[config.mk]
export PLATFORM = ihp-sg13g2
export DESIGN_NAME = instr_fetch_unit
export DESIGN_NICKNAME = d
export VERILOG_FILES = /design/src/rtl/instr_fetch_unit.sv
export SDC_FILE = /design/constraint.sdc
export NUM_CORES = 1
export LEC_CHECK = 0
export ABC_AREA = 1
export BUFFER_PORTS_ARGS = -buffer_cell sg13g2_buf_2
export CORE_ASPECT_RATIO = 0.6
export CORE_UTILIZATION = 50
export CTS_CLUSTER_DIAMETER = 50
export CTS_CLUSTER_SIZE = 4
export DETAILED_ROUTE_END_ITERATION = 16
export GPL_ROUTABILITY_DRIVEN = 0
export PLACE_DENSITY = 0.77
export SLEW_MARGIN = 10
export SYNTH_ARGS = -nofsm -noshare
export SYNTH_HDL_FRONTEND = slang
export SYNTH_SLANG_ARGS = --single-unit
[constraint.sdc]
create_clock -name clk -period 1.55 [get_ports clk]
set_input_delay 0.31 -clock clk [delete_from_list [all_inputs] [get_ports clk]]
set_output_delay 0.31 -clock clk [all_outputs]
set_load 0.03 [all_outputs]
[src/rtl/instr_fetch_unit.sv]
// instr_fetch_unit
// Byte-serial instruction fetch engine. On a start pulse it reads four
// consecutive bytes over a req/ack memory handshake, assembles them
// little-endian into a 32-bit instruction and presents it with a one-cycle
// done pulse. A per-byte watchdog aborts a fetch whose request is never
// acknowledged and reports it with a one-cycle fault pulse.
//
// Ports
//   clk        rising-edge clock
//   reset      asynchronous reset, active low
//   start      begin a fetch at pc (sampled only while idle)
//   pc         byte address of the instruction's first byte
//   mem_req    read request, held until acknowledged
//   mem_addr   byte address of the current request
//   mem_rdata  read data, valid with mem_ack
//   mem_ack    one-cycle read acknowledge
//   instr      last successfully fetched instruction
//   op         instr[31:26]
//   funct      instr[5:0]
//   busy       high whenever a fetch is in progress (state not IDLE)
//   done       one-cycle pulse, instr already holds the new value
//   fault      one-cycle pulse, fetch aborted by the watchdog
module instr_fetch_unit #(
   parameter int AW      = 8,
   parameter int TIMEOUT = 16
) (
   input  logic          clk,
   input  logic          reset,
   input  logic          start,
   input  logic [AW-1:0] pc,
   output logic          mem_req,
   output logic [AW-1:0] mem_addr,
   input  logic [7:0]    mem_rdata,
   input  logic          mem_ack,
   output logic [31:0]   instr,
   output logic [5:0]    op,
   output logic [5:0]    funct,
   output logic          busy,
   output logic          done,
   output logic          fault
);

   localparam int WW = $clog2(TIMEOUT + 1);
   localparam logic [WW-1:0] WCNT_LAST = WW'(TIMEOUT - 1);

   typedef enum logic [1:0] {IDLE, REQ, DONE, FAULT} state_t;

   state_t        state_reg, state_next;
   logic [AW-1:0] base_reg,  base_next;
   logic [1:0]    idx_reg,   idx_next;
   logic [WW-1:0] wcnt_reg,  wcnt_next;
   logic [31:0]   shadow_reg, shadow_next;
   logic [31:0]   instr_reg;
   logic          byte_we;
   logic          instr_we;

   // Next-state and datapath control
   always_comb begin
      state_next = state_reg;
      base_next  = base_reg;
      idx_next   = idx_reg;
      wcnt_next  = wcnt_reg;
      byte_we    = 1'b0;
      instr_we   = 1'b0;
      case (state_reg)
         IDLE: begin
            if (start) begin
               base_next  = pc;
               idx_next   = 2'd0;
               wcnt_next  = '0;
               state_next = REQ;
            end
         end
         REQ: begin
            if (mem_ack) begin
               // An ack always wins over the watchdog, even on the last
               // allowed wait cycle.
               byte_we   = 1'b1;
               wcnt_next = '0;
               if (idx_reg == 2'd3) begin
                  instr_we   = 1'b1;
                  state_next = DONE;
               end else begin
                  idx_next = idx_reg + 2'd1;
               end
            end else if (wcnt_reg == WCNT_LAST) begin
               state_next = FAULT;
            end else begin
               wcnt_next = wcnt_reg + WW'(1);
            end
         end
         DONE:    state_next = IDLE;
         FAULT:   state_next = IDLE;
         default: state_next = IDLE;
      endcase
   end

   // Byte lane steering: only the lane selected by idx takes the ack data.
   genvar gi;
   generate
      for (gi = 0; gi < 4; gi++) begin : g_lane
         assign shadow_next[8*gi +: 8] = (byte_we && (idx_reg == 2'(gi)))
                                         ? mem_rdata
                                         : shadow_reg[8*gi +: 8];
      end
   endgenerate

   always_ff @(posedge clk or negedge reset) begin
      if (!reset) begin
         state_reg  <= IDLE;
         base_reg   <= '0;
         idx_reg    <= 2'd0;
         wcnt_reg   <= '0;
         shadow_reg <= '0;
         instr_reg  <= '0;
      end else begin
         state_reg  <= state_next;
         base_reg   <= base_next;
         idx_reg    <= idx_next;
         wcnt_reg   <= wcnt_next;
         shadow_reg <= shadow_next;
         // Load from shadow_next so the fourth byte lands in instr on the
         // same edge that enters DONE.
         if (instr_we) begin
            instr_reg <= shadow_next;
         end
      end
   end

   // All outputs decode from registered state only.
   assign mem_req  = (state_reg == REQ);
   assign mem_addr = mem_req ? (base_reg + AW'(idx_reg)) : '0;
   assign busy     = (state_reg != IDLE);
   assign done     = (state_reg == DONE);
   assign fault    = (state_reg == FAULT);
   assign instr    = instr_reg;
   assign op       = instr_reg[31:26];
   assign funct    = instr_reg[5:0];

endmodule
==> reports/results.tsv, run 1 <==
stage	metric	value	unit
sta	slew_headroom	88.7	%
logic_synthesis	syn_nets	318	
pwr	intPower	5.53	mW
sta	clock_skew	3.34	ps
clocking	cts_buffers	17	
global_route	grt_pass1_wl	16500	um
cells_and_area	antennaDiodeCount	0	
critical_path	crit_fanout	3	
placement	hpwlAfterDp	7710	um
floorplanning	rows	21	
logic_synthesis	synth_ff_type	dfrbpq_1	
logic_synthesis	synth_most_common_cell	dfrbpq_1	
pwr	switching_power	2.38	mW
pwr	peakVddDrop	9.71	mV
logic_synthesis	synth_top_cells_by_count	dfrbpq_1 (73), nand2_1 (38), inv_1 (31), o21ai_1 (31), mux2_1 (30)	
logic_synthesis	synth_top_cells_by_area	dfrbpq_1 (62%), mux2_1 (9.5%), o21ai_1 (4.9%), nand2_1 (4.8%), nor2_1 (3.0%)	
critical_path	cp-end-kind	output pin	
logic_synthesis	ys_seq_elements	73	
logic_synthesis	synthesis.area	5730	um2
route	wl	10300	um
sta	min_period	1640	ps
pwr	pwr-share-clk	16.3	%
pwr	comb_power_share	32.9	%
route	first_iter_violations	105	
run	maxCapViolCount	0	
cells_and_area	drive_gt1_share	30.0	%
cells_and_area	final_util	64.0	%
cells_and_area	nFillCells	552	
logic_synthesis	syn_area_per_cell	19.2	um2
clocking	hold_buffers	0	
floorplanning	io_pins	76	
placement	placedInstanceArea	6420	um2
sta	drv_fanout	1	
clocking	ctsHtreeMaxLevel	4	
pwr	powerDensity	1130	nW/um2
logic_synthesis	synth_cell_types	22	
critical_path	r2r-end	wcnt_reg[1]$_DFFE_PN0P_	
sta	min_period_over_period	106	%
global_route	grt_max_degree	17	
sta	worstMarginPinSlew	282	ps
global_route	grt_pass1_vias	2552	
min_path	hold_depth	3	
logic_synthesis	synth_top_area_cell	dfrbpq_1	
pwr	power.total	7.91	mW
cells_and_area	fin_nets	428	
clocking	clkSlewWorstSetupHoldPaths	30	ps
sta	finalHoldViolCount	0	
floorplanning	die_h	118	um
cells_and_area	largest_reg_flops	32	
route	drc	0	
pwr	p_leak	291	nW
logic_synthesis	syn_inst	298	
clocking	clockRootBuffer	buf_4	
route	vias_per_cell	5.72	
pwr	seqPwrFrac	50.8	%
floorplanning	start_util	52.4	%
sta	max_clock_freq	0.610	GHz
min_path	min_to	instr[30]$_DFFE_PN0P_	
critical_path	worstPathArrival	1330	ps
floorplanning	die_x	173	um
min_path	hp-class	primary input to flop	
critical_path	critPathKind	flop to output pin	
route	post_drt_wl_per_cell	24.8	um
sta	rsz0062_at_grt	true	
min_path	hp-start	mem_rdata[6]	
placement	io_buffers	75	
cells_and_area	seq_area	3580	um2
placement	pre_cts_slack	68.6	ps
run_status	status	finished with violations	
pwr	swShare	30.1	%
sta	setup_viol	4	
floorplanning	tap-cell-count	0	
critical_path	cp.required	1240	ps
cells_and_area	fin_area	6990	um2
cells_and_area	multiInputGateArea	1780	um2
logic_synthesis	yosysWarningCount	1	
sta	report.final.slew_viol_count	0	
critical_path	start_kind	flop	
critical_path	worstReg2RegStart	state_reg[0]$_DFFE_PN0P_	
sta	whs	149	ps
clocking	cts_tree	done	
sta	worst_slack	-90.0	ps
floorplanning	dieArea	20400	um2
critical_path	rrSetupSlack	180	ps
cells_and_area	area_growth_syn_to_layout	22.0	%
route	postRouteAntennaNets	0	
route	vias	2361	
floorplanning	coreArea	10900	um2
clocking	numClockSinks	73	
global_route	antenna_found_initial	0	
run_status	failed_checks	max-fanout violations, negative setup slack	
clocking	insertion_delay	330	ps
clocking	clk_path_buf_depth	2	
logic_synthesis	synth_top_area_share	62.4	%
global_route	grt-ovfl-total	0	
global_route	grt_use_total	7.13	%
critical_path	worstRegToRegCells	9	
route	first_pass_iters	4	
logic_synthesis	seq_area_frac_synth	62.4	%
-- power groups by stage --
stage / Combinational (mW) / Clock, mW / Sequential, mW
2_1_floorplan: 1.35 / 0 / 4.32
3_3_place_gp: 2.42 / 0 / 4.02
3_5_place_dp: 2.47 / 0 / 4.04
4_1_cts: 2.59 / 1.31 / 4.03
5_1_grt: 2.84 / 1.39 / 4.09
6_report: 2.60 / 1.29 / 4.02
-- how the worst max path moves through the flow --
stage	startpoint	endpoint	slack (ps)	depth (start not counted)
floorplan	idx_reg[0]$_DFFE_PN0P_	mem_addr[7]	170	7
global placement	idx_reg[0]$_DFFE_PN0P_	mem_addr[7]	150	8
finish	idx_reg[0]$_DFFE_PN0P_	mem_addr[6]	-90	8
CTS	idx_reg[0]$_DFFE_PN0P_	mem_addr[6]	-60	8
detailed placement	idx_reg[0]$_DFFE_PN0P_	mem_addr[7]	70	8
global route	idx_reg[0]$_DFFE_PN0P_	mem_addr[6]	-200	8
-- what timing repair did --
item                                    in CTS  in global routing
endpoints found under the setup margin       5                  6
pin swaps                                    6                  4
gates resized for setup                      9                  4
setup buffers                               12                  2
-- cells in the final DEF, fill, tap and decap left out, types with 8 or more instances in the layout --
cell type,synthesis,final
dfrbpq_1,73,69
buf_1,15,33
a21oi_2,8,8
inv_1,31,38
mux2_1,30,30
nand2_1,38,36
a21oi_1,10,10
buf_8,1,18
nor2_1,24,22
buf_2,4,78
o21ai_1,31,31
-- logic make-up after synthesis --
| kind of cell | after synthesis | share of synthesized area (%) |
|---|---|---|
| buffers and inverters | 57 | 7.03 |
| flip-flops | 73 | 62.4 |
| AND/OR/NAND/NOR | 87 | 12.2 |
| AO/OA/AOI/OAI | 51 | 8.93 |
| multiplexers | 30 | 9.50 |
-- routing by layer --
| metal | wire length [um] | GRT usage, % | vias to the layer above |
|---|---|---|---|
| Metal1 | - | - | 1244 |
| Metal2 | 5190 | 16.9 | 1094 |
| Metal3 | 4970 | 12.1 | 23 |
| Metal4 | 106 | 0.0906 | 0 |
| Metal5 | 0 | 0 | - |
-- stage by stage --
| stage | std cells | TNS (ps) |
|---|---|---|
| detailed placement | 378 | 0 |
| floorplan | 298 | 0 |
| global route | 413 | -731 |
| global placement | 376 | 0 |
| finish | 413 | -305 |
| CTS | 413 | -147 |
-- critical path, stage by stage, from the launching register on --
cell and delay [ps]:
dfrbpq_2 190, nand2_2 60, o21ai_1 120, nand3_1 140, nor3_2 120, buf_2 120
o21ai_1 70, nor2b_1 60, buf_2 120
-- layout make-up --
class                      count  share of cell area [%]
inverter                      34                    2.72
multi-input combinational    168                    25.5
sequential                    73                    51.2
clock inverter                 7                   0.545
clock buffer                  17                    5.60
timing repair buffer         114                    14.4
Note: power is estimated with default switching activity, not from simulation.
==> inputs of run 2 (changes only) <==
--- a/config.mk
+++ b/config.mk
@@ -14,6 +14,7 @@
 export DETAILED_ROUTE_END_ITERATION = 16
 export GPL_ROUTABILITY_DRIVEN = 0
 export PLACE_DENSITY = 0.77
+export REMOVE_ABC_BUFFERS = 1
 export SLEW_MARGIN = 10
 export SYNTH_ARGS = -nofsm -noshare
 export SYNTH_HDL_FRONTEND = slang
==> run 2 against run 1 <==
Net effect: clock power barely moved; largest cell class unchanged; first-iteration DRC count rose by 1.9%; sequential share of layout area fell by 0.47 points; the run still ends with max-fanout violations, negative setup slack unresolved; register-to-register slack improved by 20 ps.
==> reports/results.tsv, run 2 (same netlist as run 1, synthesis figures left out) <==
stage	metric	value	unit	change
cells_and_area	area_growth_syn_to_layout	23.2	%	was 22.0%
critical_path	cp-end-kind	output pin		unchanged
run	maxCapViolCount	0		unchanged
route	first_pass_iters	4		unchanged
pwr	pwr-share-clk	16.1	%	was 16.3%
global_route	grt_pass1_vias	2521		was 2,552
floorplanning	io_pins	76		unchanged
clocking	insertion_delay	330	ps	about the same
critical_path	crit_fanout	3		unchanged
clocking	numClockSinks	73		unchanged
route	wl	10400	um	was 10,300 um
sta	drv_fanout	1		unchanged
sta	max_clock_freq	0.589	GHz	was 0.610 GHz
critical_path	crit_chain	nand2_2, o21ai_1, nand3_1, nor3_2, buf_2, o21ai_1, nor2b_1, buf_2		unchanged
pwr	switching_power	2.42	mW	was 2.38 mW
pwr	peakVddDrop	9.44	mV	was 9.71 mV
pwr	intPower	5.60	mW	was 5.53 mW
critical_path	critical-path-top-delay-family	simple AND/OR/NAND/NOR gates		unchanged
critical_path	cp_slowest_cell	dfrbpq_2		unchanged
critical_path	start_kind	flop		unchanged
sta	finalHoldViolCount	0		unchanged
clocking	clockRootBuffer	buf_4		unchanged
route	postRouteAntennaNets	0		unchanged
sta	report.final.slew_viol_count	0		unchanged
run_status	failed_checks	max-fanout violations, negative setup slack		unchanged
critical_path	critPathMaxStageDelay	190	ps	about the same
cells_and_area	antennaDiodeCount	0		unchanged
pwr	p_leak	291	nW	about the same
sta	worst_slack	-147	ps	was -90.0 ps
sta	setup_viol	4		unchanged
global_route	antenna_found_initial	0		unchanged
clocking	cts_tree	done		unchanged
critical_path	timing.critical_path.buf_inv	2		unchanged
floorplanning	die_h	118	um	unchanged
sta	rsz0062_at_grt	true		unchanged
floorplanning	dieArea	20400	um2	unchanged
global_route	grt_max_degree	17		unchanged
cells_and_area	largest_reg_flops	32		unchanged
pwr	comb_power_share	33.7	%	was 32.9%
global_route	grt_use_total	7.16	%	was 7.13%
route	vias_per_cell	5.69		was 5.72
clocking	clk_path_buf_depth	2		unchanged
global_route	grt_pass1_wl	16500	um	about the same
floorplanning	tap-cell-count	0		unchanged
pwr	swShare	30.2	%	was 30.1%
floorplanning	coreArea	10900	um2	unchanged
pwr	seqPwrFrac	50.1	%	was 50.8%
critical_path	cp.required	1240	ps	about the same
sta	slew_headroom	90.1	%	was 88.7%
cells_and_area	final_common_cell	buf_2		unchanged
route	vias	2349		was 2,361
cells_and_area	fin_nets	428		unchanged
route	post_drt_wl_per_cell	25.2	um	was 24.8 um
cells_and_area	nFillCells	533		was 552
min_path	hp-class	primary input to flop		unchanged
sta	worstMarginPinSlew	249	ps	was 282 ps
pwr	powerDensity	1140	nW/um2	was 1130 nW/um2
critical_path	critPathKind	flop to output pin		unchanged
sta	min_period_over_period	109	%	was 106%
floorplanning	die_x	173	um	unchanged
pwr	power.total	8.02	mW	was 7.91 mW
sta	clock_skew	3.69	ps	was 3.34 ps
cells_and_area	final_util	64.6	%	was 64.0%
clocking	cts_buffers	17		unchanged
placement	hpwlAfterDp	7880	um	was 7710 um
route	first_iter_violations	107		was 105
clocking	ctsHtreeMaxLevel	4		unchanged
route	drc	0		unchanged
cells_and_area	drive_gt1_share	31.2	%	was 30.0%
floorplanning	rows	21		unchanged
run_status	status	finished with violations		unchanged
critical_path	worstPathArrival	1390	ps	was 1330 ps
sta	min_period	1700	ps	was 1640 ps
global_route	grt-ovfl-total	0		unchanged
cells_and_area	mostFrequentLayoutCells	buf_2 (75), dfrbpq_1 (69), inv_1 (36), nand2_1 (36), buf_1 (33)		was buf_2 (78), dfrbpq_1 (69), inv_1 (38)
placement	io_buffers	75		unchanged
clocking	clkSlewWorstSetupHoldPaths	30	ps	about the same
floorplanning	start_util	52.4	%	unchanged
## run 2: cell types whose count changed in the layout (fill, tap and decap cells not counted)
cell / change
inv_2: +2
buf_2: -3
inv_1: -2
nor2b_1: -1
nor2b_2: +1
buf_8: +3
nor3_2: +2
nor3_1: -2
## run 2: power by group through the flow
| stage | sequential [mW] | clock, mW | combinational (mW) |
|---|---|---|---|
| 6_report | 4.02 | 1.29 | 2.71 |
| 5_1_grt | 4.09 | 1.39 | 2.92 |
| 3_3_place_gp | 4.01 | 0 | 2.43 |
| 4_1_cts | 4.02 | 1.30 | 2.57 |
| 2_1_floorplan | 4.47 | 0 | 1.12 |
| 3_5_place_dp | 4.04 | 0 | 2.49 |
## run 2: layout make-up
type	count	area (um2)	area share (%)
clock inverter	7	38.1	0.540
multi-input combinational	168	1800	25.5
timing repair buffer	114	1050	14.9
sequential	73	3580	50.8
inverter	34	194	2.75
clock buffer	17	392	5.55
## run 2: through the flow
stage | hold slack (ps) | instance area, um2 | cells | setup slack [ps] | setup TNS [ps]
floorplan | 249 | 5520 | 275 | -513 | -15790
global placement | 264 | 6420 | 378 | 113 | 0
detailed placement | 275 | 6420 | 378 | -1.91 | -1.91
CTS | 139 | 6950 | 412 | -136 | -375
global route | 119 | 7060 | 413 | -291 | -1050
finish | 149 | 7060 | 413 | -147 | -405
## run 2: final timing paths
kind | startpoint | to | slack (ps) | cells after the start
min reg2reg | wcnt_reg[4]$_DFFE_PN0P_ | wcnt_reg[4]$_DFFE_PN0P_ | 290 | 2
max | idx_reg[0]$_DFFE_PN0P_ | mem_addr[6] | -150 | 8
min | mem_rdata[3] | instr[27]$_DFFE_PN0P_ | 150 | 3
max in group asynchronous | reset | base_reg[1]$_DFFE_PN0P_ | 860 | 3
min in group asynchronous | reset | instr[0]$_DFFE_PN0P_ | 210 | 1
max reg2reg | state_reg[0]$_DFFE_PN0P_ | instr[5]$_DFFE_PN0P_ | 200 | 9
## run 2: what timing repair did
item                       in CTS  in global routing
setup buffers                  11                  3
gates resized for setup         8                 17
setup endpoints to repair       6                  6
hold buffers                    0                  0
pin swaps                       6                  6
## run 2: worst min-delay path: stages
cell	delay, ps
buf_2	60
nand2_1	40
o21ai_1	40
## run 2: metal layers
| layer | vias up | GRT usage (%) | wire [um] |
|---|---|---|---|
| Metal5 | - | 0 | 0 |
| Metal2 | 1078 | 17.1 | 5390 |
| Metal4 | 0 | 0 | 84 |
| Metal3 | 26 | 12.1 | 4940 |
| Metal1 | 1245 | - | - |
==> inputs of run 3 (changes only) <==
==> constraint.sdc (replaced) <==
create_clock -name clk -period 1.55 [get_ports clk]
set_input_delay 0.2325 -clock clk [delete_from_list [all_inputs] [get_ports clk]]
set_output_delay 0.2325 -clock clk [all_outputs]
set_load 0.03 [all_outputs]
==> run 3 against run 2 <==
Net effect: the flow still finishes with violations (max-fanout violations, negative setup slack); clock skew increased by 3.2 ps; cell area down 0.57%; via count fell by 1.9%; register-to-register slack about the same; total power decreased by 1.6%; core utilization shrank 0.37 points; combinational power is 4% lower; sequential share of layout area is 0.29 points higher; critical path depth up 1; routed wire length decreased by 5.1%; count of clock-buffer cells in the layout stayed put; critical endpoint is now mem_addr[7]; largest cell class unchanged.
==> reports/results.tsv, run 3 (same netlist as run 1, synthesis figures left out) <==
stage	metric	value	unit	change
route	first_pass_iters	4		unchanged
critical_path	crit_fanout	3		unchanged
cells_and_area	final_common_cell	buf_2		unchanged
sta	min_period	1620	ps	was 1700 ps
critical_path	r2r-end	wcnt_reg[2]$_DFFE_PN0P_		was instr[5]$_DFFE_PN0P_
critical_path	worstReg2RegStart	state_reg[0]$_DFFE_PN0P_		unchanged
floorplanning	rows	21		unchanged
critical_path	crit_start	idx_reg[0]$_DFFE_PN0P_		unchanged
critical_path	cp_slowest_cell	dfrbpq_2		unchanged
run_status	failed_checks	max-fanout violations, negative setup slack		unchanged
global_route	grt-ovfl-total	0		unchanged
floorplanning	tap-cell-count	0		unchanged
cells_and_area	antennaDiodeCount	0		unchanged
critical_path	critPathMaxStageDelay	190	ps	about the same
placement	hpwlAfterDp	7550	um	was 7880 um
cells_and_area	fin_area	7020	um2	was 7060 um2
clocking	cts_buffers	17		unchanged
sta	max_clock_freq	0.617	GHz	was 0.589 GHz
placement	placedInstanceArea	6420	um2	unchanged
floorplanning	dieArea	20400	um2	unchanged
global_route	antenna_found_initial	0		unchanged
floorplanning	io_pins	76		unchanged
route	post_drt_wl_per_cell	23.9	um	was 25.2 um
sta	report.final.slew_viol_count	0		unchanged
route	drc	0		unchanged
critical_path	rrSetupSlack	210	ps	was 200 ps
global_route	grt_max_degree	17		unchanged
route	wl	9880	um	was 10,400 um
critical_path	critPathKind	flop to output pin		unchanged
route	vias_per_cell	5.57		was 5.69
sta	rsz0062_at_grt	true		unchanged
critical_path	worstPathArrival	1390	ps	about the same
cells_and_area	area_growth_syn_to_layout	22.5	%	was 23.2%
run_status	status	finished with violations		unchanged
critical_path	worstRegToRegCells	9		unchanged
route	postRouteAntennaNets	0		unchanged
placement	io_buffers	75		unchanged
sta	finalHoldViolCount	0		unchanged
clocking	ctsHtreeMaxLevel	4		unchanged
critical_path	cp.required	1320	ps	was 1240 ps
critical_path	cp-end-kind	output pin		unchanged
sta	setup_viol	3		was 4
cells_and_area	nFillCells	537		was 533
min_path	hp-class	primary input to flop		unchanged
clocking	clkSlewWorstSetupHoldPaths	30	ps	about the same
clocking	cts_tree	done		unchanged
global_route	grt_use_total	6.77	%	was 7.16%
sta	slew_headroom	89.8	%	was 90.1%
placement	pre_cts_slack	97.6	ps	was -1.91 ps
critical_path	start_kind	flop		unchanged
critical_path	crit_chain	nand2_2, o21ai_1, nand3_1, nor3_2, buf_2, nand3_1, nand2_1, nor2b_1, buf_2		was nand2_2, o21ai_1, nand3_1, nor3_2, buf_2, o21ai_1, nor2b_1, buf_2
critical_path	cp-endpoint	mem_addr[7]		was mem_addr[6]
clocking	clockRootBuffer	buf_4		unchanged
sta	min_period_over_period	105	%	was 109%
pwr	peakVddDrop	7.82	mV	was 9.44 mV
floorplanning	start_util	52.4	%	unchanged
floorplanning	die_x	173	um	unchanged
clocking	insertion_delay	330	ps	about the same
clocking	numClockSinks	73		unchanged
cells_and_area	mostFrequentLayoutCells	buf_2 (78), dfrbpq_1 (69), inv_1 (37)		was buf_2 (75), dfrbpq_1 (69), inv_1 (36), nand2_1 (36), buf_1 (33)
sta	clock_skew	6.87	ps	was 3.69 ps
cells_and_area	largest_reg_flops	32		unchanged
floorplanning	coreArea	10900	um2	unchanged
run	maxCapViolCount	0		unchanged
pwr	p_leak	295	nW	was 291 nW
cells_and_area	drive_gt1_share	30.7	%	was 31.2%
sta	worstMarginPinSlew	255	ps	was 249 ps
global_route	grt_pass1_vias	2522		was 2,521
sta	final.setup.tns	-159	ps	was -405 ps
pwr	powerDensity	1120	nW/um2	was 1140 nW/um2
clocking	clk_path_buf_depth	2		unchanged
route	vias	2305		was 2,349
cells_and_area	fin_nets	429		was 428
sta	worst_slack	-72.0	ps	was -147 ps
route	first_iter_violations	74		was 107
sta	drv_fanout	1		unchanged
floorplanning	die_h	118	um	unchanged
global_route	grt_pass1_wl	15800	um	was 16,500 um
## run 3: critical path: cells and delay by family (launching register included)
kind,cells,cell delay (ps)
AO/OA/AOI/OAI,1,140
buffers and inverters,2,230
flip-flops,1,190
AND/OR/NAND/NOR,6,510
## run 3: power breakdown
part | switching [mW] | internal (mW)
Combinational | 1.59 | 1.01
Sequential | 0.281 | 3.74
Clock | 0.486 | 0.789
## run 3: worst min-delay path by stage
stage                                        from                 endpoint  cells after the start  slack [ps]
after floorplan           wcnt_reg[4]$_DFFE_PN0P_  wcnt_reg[4]$_DFFE_PN0P_                      2         250
after global placement    wcnt_reg[4]$_DFFE_PN0P_  wcnt_reg[4]$_DFFE_PN0P_                      2         260
after detailed placement  wcnt_reg[4]$_DFFE_PN0P_  wcnt_reg[4]$_DFFE_PN0P_                      2         270
after CTS                            mem_rdata[4]    instr[28]$_DFFE_PN0P_                      3          70
after global routing                 mem_rdata[4]    instr[28]$_DFFE_PN0P_                      3          60
final                                mem_rdata[4]    instr[28]$_DFFE_PN0P_                      3          80
## run 3: timing repair
action,in CTS,in global routing
cloned,0,0
setup buffers,10,2
endpoints found under the setup margin,4,5
pin swaps,4,5
resized for setup,8,9
hold buffers,0,0
## run 3: stage by stage
step	hold slack, ps	util, %	std cells	power [mW]
4_1_cts	71.3	63.6	412	7.86
3_3_place_gp	263	58.8	378	6.44
2_1_floorplan	249	-	275	5.59
6_report	80.1	64.2	414	7.89
5_1_grt	58.9	64.2	414	8.29
3_5_place_dp	271	58.8	378	6.51
## run 3: per-layer routing
metal   vias to the layer above  GRT usage [%]  wire length [um]
Metal3                       19           11.9              4900
Metal1                     1248              -                 -
Metal2                     1038           15.6              4910
Metal5                        -              0                 0
Metal4                        0              0                78
## run 3: area by class of cell
class                           count  area [um2]  area share (%)
Clock buffer                       17         392            5.58
Multi-Input combinational cell    168        1790            25.5
Inverter                           34         192            2.74
Clock inverter                      7        38.1           0.543
Timing Repair Buffer              115        1030            14.6
Sequential cell                    73        3580            51.0
